--- src/rtl/layer3_ctrl.sv ---
// layer3_ctrl -- sequencer around one fully-combinational network layer.
//
// It collects 10 activation words into R_bus, waits LAT cycles for the layer
// to settle, snapshots the 15 results from N_bus, then streams them out
// with a valid/ready handshake (N1 first).
//
// Parameters
//   LAT  cycles from a stable R_bus to valid N_bus results (1..15)
//   W    activation word width
//
// Ports
//   clk        system clock, rising edge
//   reset      asynchronous, active-low reset
//   in_valid   / in_ready / in_data    input word stream (ready only in LOAD)
//   R_bus      10 packed layer inputs, word k at [k*W +: W]
//   N_bus      15 packed layer results, word j-1 holds Nj
//   out_valid  / out_ready / out_data  result word stream
//   out_idx    index of out_data (0 = N1), out_last high with index 14
//   busy       high whenever a frame is partly loaded, settling or draining
//   frame_cnt  completed-frame counter (only with LAYER3_CTRL_PERF_EN)
//
// Optional feature: define LAYER3_CTRL_PERF_EN to add the frame_cnt port.

module layer3_ctrl #(
    parameter int LAT = 4,
    parameter int W   = 24
) (
    input  logic            clk,
    input  logic            reset,
    input  logic            in_valid,
    output logic            in_ready,
    input  logic [W-1:0]    in_data,
    output logic [10*W-1:0] R_bus,
    input  logic [15*W-1:0] N_bus,
    output logic            out_valid,
    input  logic            out_ready,
    output logic [W-1:0]    out_data,
    output logic [3:0]      out_idx,
    output logic            out_last,
`ifdef LAYER3_CTRL_PERF_EN
    output logic [15:0]     frame_cnt,
`endif
    output logic            busy
);

    typedef enum logic [1:0] {
        LOAD  = 2'd0,
        WAIT  = 2'd1,
        DRAIN = 2'd2
    } state_t;

    state_t       state;
    logic [3:0]   ld_cnt;
    logic [3:0]   wait_cnt;
    logic [3:0]   rd_idx;
    logic [3:0]   rd_next;
    logic         drain_done;
    logic [W-1:0] res_buf [15];

    assign rd_next    = rd_idx + 4'd1;
    assign drain_done = (state == DRAIN) && out_ready && (rd_idx == 4'd14);

    // Both are pure decodes of registered state, so they are glitch-free.
    assign in_ready = (state == LOAD);
    assign busy     = (state != LOAD) || (ld_cnt != 4'd0);

    // NOTE: every register here, including the result buffer, is assigned
    // with <= so all of them update together from the same pre-edge values;
    // the buffer is reset too because a reset must leave no stale results.
    always_ff @(posedge clk or negedge reset) begin
        if (!reset) begin
            state     <= LOAD;
            ld_cnt    <= '0;
            wait_cnt  <= '0;
            rd_idx    <= '0;
            R_bus     <= '0;
            out_valid <= 1'b0;
            out_data  <= '0;
            out_idx   <= '0;
            out_last  <= 1'b0;
            for (int i = 0; i < 15; i++) res_buf[i] <= '0;
        end else begin
            unique case (state)
                LOAD: begin
                    if (in_valid) begin
                        R_bus[ld_cnt*W +: W] <= in_data;
                        if (ld_cnt == 4'd9) begin
                            state    <= WAIT;
                            ld_cnt   <= '0;
                            wait_cnt <= 4'(LAT - 1);
                        end else begin
                            ld_cnt <= ld_cnt + 4'd1;
                        end
                    end
                end

                WAIT: begin
                    if (wait_cnt == 4'd0) begin
                        // Snapshot the settled layer outputs; later N_bus
                        // activity cannot reach the emitted words.
                        for (int j = 0; j < 15; j++) res_buf[j] <= N_bus[j*W +: W];
                        state     <= DRAIN;
                        rd_idx    <= '0;
                        out_valid <= 1'b1;
                        out_data  <= N_bus[W-1:0];
                        out_idx   <= '0;
                        out_last  <= 1'b0;
                    end else begin
                        wait_cnt <= wait_cnt - 4'd1;
                    end
                end

                DRAIN: begin
                    // Without a transfer every output register simply holds.
                    if (out_ready) begin
                        if (rd_idx == 4'd14) begin
                            state     <= LOAD;
                            rd_idx    <= '0;
                            out_valid <= 1'b0;
                            out_data  <= '0;
                            out_idx   <= '0;
                            out_last  <= 1'b0;
                        end else begin
                            rd_idx   <= rd_next;
                            out_data <= res_buf[rd_next];
                            out_idx  <= rd_next;
                            out_last <= (rd_next == 4'd14);
                        end
                    end
                end

                default: state <= LOAD;
            endcase
        end
    end

`ifdef LAYER3_CTRL_PERF_EN
    // Counts completed drains; 16-bit addition wraps 65535 -> 0.
    always_ff @(posedge clk or negedge reset) begin
        if (!reset) frame_cnt <= '0;
        else if (drain_done) frame_cnt <= frame_cnt + 16'd1;
    end
`endif

endmodule
--- config.mk ---
export PLATFORM = asap7
export DESIGN_NAME = layer3_ctrl
export DESIGN_NICKNAME = d
export VERILOG_FILES = /design/src/rtl/layer3_ctrl.sv
export SDC_FILE = /design/constraint.sdc
export NUM_CORES = 1
export LEC_CHECK = 0
export BUFFER_PORTS_ARGS = -buffer_cell BUFx2_ASAP7_75t_R
export CAP_MARGIN = 20
export CORE_ASPECT_RATIO = 1.5
export CORE_MARGIN = 1
export CORE_UTILIZATION = 50
export CORNER = WC
export CTS_BUF_LIST = BUFx2_ASAP7_75t_R
export DETAILED_ROUTE_END_ITERATION = 8
export PLACE_DENSITY = 0.77
export SLEW_MARGIN = 25
export SYNTH_ARGS = -nofsm -noshare
export SYNTH_HDL_FRONTEND = slang
export SYNTH_SLANG_ARGS = --single-unit
--- constraint.sdc ---
# times in ps, capacitances in fF
create_clock -name clk -period 407 [get_ports clk]
set_input_delay 20.35 -clock clk [delete_from_list [all_inputs] [get_ports clk]]
set_output_delay 20.35 -clock clk [all_outputs]
set_load 1 [all_outputs]
==> results of run 1 <==
per-layer routing:
layer,vias up,GRT usage
M7,-,0.00119
M6,84,0
M5,436,0.106
M4,2619,0.0699
M3,11000,0.436
M2,28400,0.374
M1,18000,-
cells in the mapped netlist (all sizes together):
library cell,count
AOI21,3
AND4,29
OR4,28
INV,435
AND5,6
DFFASRHQN,640
AO22,29
NAND3,3
BUF,242
NAND2,164
AND2,233
TIEHI,1
OR2,48
XNOR2,9
OAI21,18
AO221,31
NOR2,307
OA211,177
OA22,1
OR3,60
XOR2,2
OA21,75
AO21,631
AO32,15
AND3,107
OA31,1
cell type report:
type                            instances  area (µm²)  area share
Tie cell                              640        28.0      0.0363
Clock buffer                          156        11.4      0.0148
Inverter                              435        19.4      0.0252
Multi-Input combinational cell       1983         192       0.249
Sequential cell                       640         243       0.315
Tap cell                              276        8.05      0.0104
Timing Repair Buffer                 3384         268       0.347
Clock inverter                         31        2.03     0.00263
Timing Repair inverter                  1      0.0875    0.000113
how the worst max path moves through the flow:
| stage | to | depth (start not counted) |
|---|---|---|
| 6_report | out_data[20] | 7 |
| 5_1_grt | out_idx[1] | 5 |
| 4_1_cts | busy | 6 |
| 3_5_place_dp | out_data[15] | 7 |
| 3_3_place_gp | out_data[15] | 7 |
| 2_1_floorplan | out_data[6] | 8 |
where the power goes:
group | leakage, nW | internal (W) | switching [W]
combinational | 8110 | 0.00165 | 0.00178
sequential | 1260 | 0.00123 | 0.000114
clock | 174 | 0.000317 | 0.000650
metrics by stage:
stage | hold WS (ps) | setup TNS [ps] | util
after floorplan | -7.90 | -446 | -
after global placement | 40.0 | -9716 | 0.608
after detailed placement | 40.4 | -9677 | 0.608
after CTS | -129 | -19735 | 0.724
after global routing | -107 | -36086 | 0.831
final | -106 | -33260 | 0.831
logic make-up (layout without fill, tap and decap cells):
group                     after synthesis  in the layout  share of synthesized area
xor gates and xnor gates               11             13                    0.00381
other                                   1            640                  0.0000938
and+or+nand+nor                       985            988                      0.188
DFF                                   640            640                      0.520
AOI/OAI and AO/OA                     981            982                      0.207
buffers and inverters                 677           4007                     0.0819
worst max-delay path: stages, from the launching register on:
cell and delay, ps:
DFFASRHQNx1 132, BUFx3 55, BUFx6f 33, OR3x1 54
XNOR2x2 78, OA21x2 63, AND4x1 58, AO221x1 37
registers in the layout (all words and copies together) (netlist names):
| register | cells |
|---|---|
| R_bus | 240 |
| ld_cnt | 4 |
| out_data | 24 |
| out_last | 1 |
| out_valid | 1 |
| rd_idx | 4 |
| res_buf | 360 |
| state | 2 |
| wait_cnt | 4 |
repair_timing:
item / 4_1_cts / 5_1_grt
hold buffers: 1046 / 1260
endpoints found under the setup margin: 647 / 838
setup buffers: 59 / 19
hold endpoints to repair: 1277 / 386
cloned: 36 / 14
pin swaps: 84 / 57
==> flow_metrics.env, run 1 <==
export IMPL_status="complete, but fails checks"
export IMPL_violations="hold timing, setup timing"
export IMPL_die_area_um2=1060
export IMPL_grt_max_degree=63
export IMPL_fin_area_um2=771
export IMPL_overflow=0
export IMPL_die_h_um=39.4
export IMPL_worst_setup_path_start_kind="register"
export IMPL_worstMarginPinSlew_ps=203
export IMPL_cts_buffers=104
export IMPL_rsz0062_at_grt="yes"
export IMPL_path_clk_slew_ps=61
export IMPL_ff2ff_path_depth=7
export IMPL_final_setup_viol_count=657
export IMPL_period_minus_slack_ps=553
export IMPL_grtUsageTotal=0.201
export IMPL_yosysTopAreaCell="DFFASRHQNx1"
export IMPL_clk_latency_ps=232
export IMPL_cts_sinks=640
export IMPL_grt_pass1_wl_um=26000
export IMPL_die_x_um=26.9
export IMPL_power_total_w=0.00575
export IMPL_viasPerCell=8.04
export IMPL_powerDensity_nw_per_um2=7460
export IMPL_dpl_worst_slack_ps=-49.8
export IMPL_postRouteAntennaNets=0
export IMPL_placementRows=138
export IMPL_dr_pass1_iters=5
export IMPL_m3_length_um=11200
export IMPL_core_um2=928
export IMPL_grt_pass1_vias=41800
export IMPL_synth_distinct_cells=34
export IMPL_leakage_nw=9540
export IMPL_whs_ps=-106
export IMPL_hold_viol_final=228
export IMPL_first_iter_violations=2580
export IMPL_synth_cells=3295
export IMPL_worstHoldPathType="in -> reg"
export IMPL_place_congestion=0.644
export IMPL_worstSetupStartpoint="rd_idx[1]"
export IMPL_wl_m2_um=5140
export IMPL_hold_end="res_buf[264]"
export IMPL_arrival_ps=750
export IMPL_portBuffers=659
export IMPL_dp_cells=4928
export IMPL_syn_avg_cell_area_um2=0.142
export IMPL_synth_top_area_share=0.520
export IMPL_r2r_slack_ps=-146
export IMPL_syn_area_um2=466
export IMPL_cp_required_ps=604
export IMPL_ir_drop_mv=5.73
export IMPL_wl_per_cell_um=3.38
export IMPL_num_vias=60600
export IMPL_num_fill_cells=2376
export IMPL_htree_num_levels=3
export IMPL_clk_path_buf_depth=3
export IMPL_end_kind="register"
export IMPL_finalCritPeriodShare=1.36
export IMPL_fin_cells=7546
export IMPL_drcViolationCount=0
export IMPL_wl_um=25500
export IMPL_drive_gt1_frac=0.581
export IMPL_relSlewSlack=0.366
export IMPL_final_common_cell="BUFx2"
export IMPL_synth_seq_area_share=0.520
export IMPL_maxCapViolations=0
export IMPL_r2r_start="rd_idx[1]"
export IMPL_ios=660
export IMPL_initial_utilization=0.503
export IMPL_area_delta_synth_final_pct=65.3
export IMPL_mostFrequentLayoutCells="BUFx2 (3,257), DFFASRHQNx1 (640), TIEHIx1 (640)"
export IMPL_min_from="N_bus[72]"
export IMPL_fmax_mhz=1810
export IMPL_routed_top_layer="M7"
export IMPL_root_buffer="BUFx2"
export IMPL_critical_path_class="reg -> reg"
export IMPL_yosysWarningCount=1
export IMPL_whs_path_depth=5
export IMPL_placed_cell_area_um2=564
export IMPL_maxSlewViolCount=0
export IMPL_dpl_hpwl_um=11800
export IMPL_ys_seq_elements=640
export IMPL_path_max_fanout=7
export IMPL_nNetsFinal=7577
export IMPL_cts_tree="done"
export IMPL_yosys_top_cells_area="DFFASRHQNx1 (52%), AO21x1 (12%), NOR2x1 (5.8%), OA211x2 (4.4%), AND2x2 (4.4%)"
export IMPL_insertedDiodeCount=0
export IMPL_worst_slack_ps=-146
export IMPL_dr_wl_m4_um=5740
export IMPL_skew_ps=39.0
export IMPL_r2r_end="out_data[20]"
(Power assumes the default switching activity.)
==> run 2, diff against run 1 <==
--- a/config.mk
+++ b/config.mk
@@ -7,13 +7,15 @@
 export LEC_CHECK = 0
 export BUFFER_PORTS_ARGS = -buffer_cell BUFx2_ASAP7_75t_R
 export CAP_MARGIN = 20
+export CELL_PAD_IN_SITES_DETAIL_PLACEMENT = 1
+export CELL_PAD_IN_SITES_GLOBAL_PLACEMENT = 1
 export CORE_ASPECT_RATIO = 1.5
 export CORE_MARGIN = 1
-export CORE_UTILIZATION = 50
+export CORE_UTILIZATION = 35
 export CORNER = WC
 export CTS_BUF_LIST = BUFx2_ASAP7_75t_R
 export DETAILED_ROUTE_END_ITERATION = 8
-export PLACE_DENSITY = 0.77
+export PLACE_DENSITY_LB_ADDON = 0.1
 export SLEW_MARGIN = 25
 export SYNTH_ARGS = -nofsm -noshare
 export SYNTH_HDL_FRONTEND = slang
==> run 2 against run 1 <==
Compared with the run above:
- the flow still finishes with violations (hold timing, setup timing)
- register-to-register slack better by 12 ps
- utilization shrank 23 points
- sequential share of layout area decreased by 0.87 points
- clock power is 6.0% lower
- die area grew 40%
- maximum frequency up 2.1%
- critical path depth up 5
- worst setup slack better by 12 ps
- flip-flop and latch count did not move
- sequential power about the same
- first-iteration DRC count decreased by 36%
- largest cell class unchanged
==> flow_metrics.env, run 2 (synthesized netlist as in run 1, its figures left out) <==
export IMPL_portBuffers=659
export IMPL_viasPerCell=7.13
export IMPL_cp_required_ps=581
export IMPL_initial_utilization=0.352
export IMPL_num_vias=55700
export IMPL_worst_slack_ps=-134
export IMPL_final_setup_viol_count=686
export IMPL_dr_pass1_iters=4
export IMPL_regMostFlops="res_buf"
export IMPL_leakage_nw=10200
export IMPL_cts_sinks=640
export IMPL_largest_reg_flops=360
export IMPL_clk_path_buf_depth=3
export IMPL_critical_path_class="reg -> reg"
export IMPL_wl_per_cell_um=3.29
export IMPL_violations="hold timing, setup timing"
export IMPL_cts_tree="done"
export IMPL_path_clk_slew_ps=59
export IMPL_worstHoldPathType="in -> reg"
export IMPL_finalCritPeriodShare=1.33
export IMPL_fin_cells=7814
export IMPL_cts_buffers=109
export IMPL_ir_drop_mv=3.26
export IMPL_htree_num_levels=3
export IMPL_mostFrequentLayoutCells="BUFx2 (3,342), DFFASRHQNx1 (640), TIEHIx1 (640)"
export IMPL_status="complete, but fails checks"
export IMPL_postRouteAntennaNets=0
export IMPL_ios=660
export IMPL_dp_cells=5099
export IMPL_drcViolationCount=0
export IMPL_nNetsFinal=7722
export IMPL_root_buffer="BUFx2"
export IMPL_fmax_mhz=1850
export IMPL_insertedDiodeCount=0
export IMPL_end_kind="register"
export IMPL_drive_gt1_frac=0.593
export IMPL_clk_latency_ps=228
export IMPL_grt_pass1_wl_um=27200
export IMPL_worstMarginPinSlew_ps=206
export IMPL_grt_max_degree=68
export IMPL_powerDensity_nw_per_um2=7120
export IMPL_relSlewSlack=0.358
export IMPL_rsz0062_at_grt="yes"
export IMPL_first_iter_violations=1654
export IMPL_hold_viol_final=174
export IMPL_whs_ps=-21.2
export IMPL_overflow=0
export IMPL_wl_um=25700
export IMPL_die_h_um=46.7
export IMPL_grtUsageTotal=0.154
export IMPL_area_delta_synth_final_pct=70.0
export IMPL_final_common_cell="BUFx2"
export IMPL_maxCapViolations=0
export IMPL_dpl_hpwl_um=13600
export IMPL_dpl_worst_slack_ps=-84.3
export IMPL_skew_ps=33.0
export IMPL_setup_tns_ps=-53009
export IMPL_worst_setup_path_start_kind="register"
export IMPL_die_area_um2=1490
export IMPL_largest_registers="res_buf x360, R_bus x240, out_data x24"
export IMPL_path_max_fanout=6
export IMPL_maxSlewViolCount=0
export IMPL_die_x_um=31.8
export IMPL_grt_pass1_vias=40800
export IMPL_placementRows=165
export IMPL_core_um2=1330
export IMPL_arrival_ps=715
export IMPL_place_congestion=0.628
export IMPL_period_minus_slack_ps=541
export IMPL_num_fill_cells=10700
[run 2: cell types whose count changed in the layout (fill, tap and decap cells not counted), sizes merged]
cell	previous run	this run
AND3	108	107
INV	467	460
NAND2	165	166
XNOR2	11	9
BUF	3540	3680
[run 2: stage by stage]
stage / hold slack (ps) / power (W) / utilization / area [µm²]
floorplan: -7.90 / 0.00304 / - / 498
global placement: 43.1 / 0.00395 / 0.431 / 571
detailed placement: 41.9 / 0.00396 / 0.431 / 571
CTS: -140 / 0.00514 / 0.516 / 684
global route: -51.7 / 0.00575 / 0.598 / 793
finish: -21.2 / 0.00564 / 0.598 / 793
[run 2: repair_timing]
item / CTS / global route
endpoints found under the setup margin: 783 / 907
hold buffers: 1078 / 1304
setup buffers: 76 / 43
endpoints found under the hold margin: 1279 / 386
cloned: 27 / 17
pin swaps: 59 / 68
[run 2: worst paths after layout]
path / slack (ps) / to / depth (start not counted) / start
max: -134 / R_bus[53] / 12 / ld_cnt[1]
min: -21 / res_buf[198] / 8 / N_bus[150]
max reg2reg: -134 / R_bus[53] / 12 / ld_cnt[1]
min reg2reg: 101 / R_bus[226] / 2 / R_bus[226]
max in group asynchronous: 235 / R_bus[94] / 9 / reset
min in group asynchronous: 23 / R_bus[237] / 9 / reset
[run 2: layer usage]
| layer | track usage | wire length, µm |
|---|---|---|
| M2 | 0.311 | 7090 |
| M3 | 0.347 | 12600 |
| M4 | 0.0451 | 3880 |
| M5 | 0.0410 | 1950 |
| M6 | 0.000127 | 73 |
| M7 | 0.00123 | 79 |
[run 2: final cells by class]
class / count / area [µm²] / area share
Clock buffer: 153 / 11.2 / 0.0141
Tie cell: 640 / 28.0 / 0.0353
Timing Repair Buffer: 3527 / 285 / 0.359
Tap cell: 413 / 12.0 / 0.0152
Clock inverter: 25 / 1.56 / 0.00197
Multi-Input combinational cell: 1981 / 193 / 0.244
Sequential cell: 640 / 243 / 0.306
Inverter: 435 / 19.2 / 0.0243
[run 2: report_power, final]
part | switching [W] | total [W] | internal, W
logic | 0.00174 | 0.00341 | 0.00165
clock network | 0.000604 | 0.000910 | 0.000306
registers | 0.0000955 | 0.00133 | 0.00123
total | 0.00244 | 0.00564 | 0.00319
[run 2: worst max-delay path: stages (launching register included)]
cell	delay, ps
DFFASRHQNx1	109
BUFx6f	39
BUFx2	30
BUFx6f	25
BUFx6f	25
BUFx12f	29
INVx5	13
BUFx12f	24
AND5x2	75
BUFx3	39
BUFx6f	26
OR2x2	27
OA21x2	30
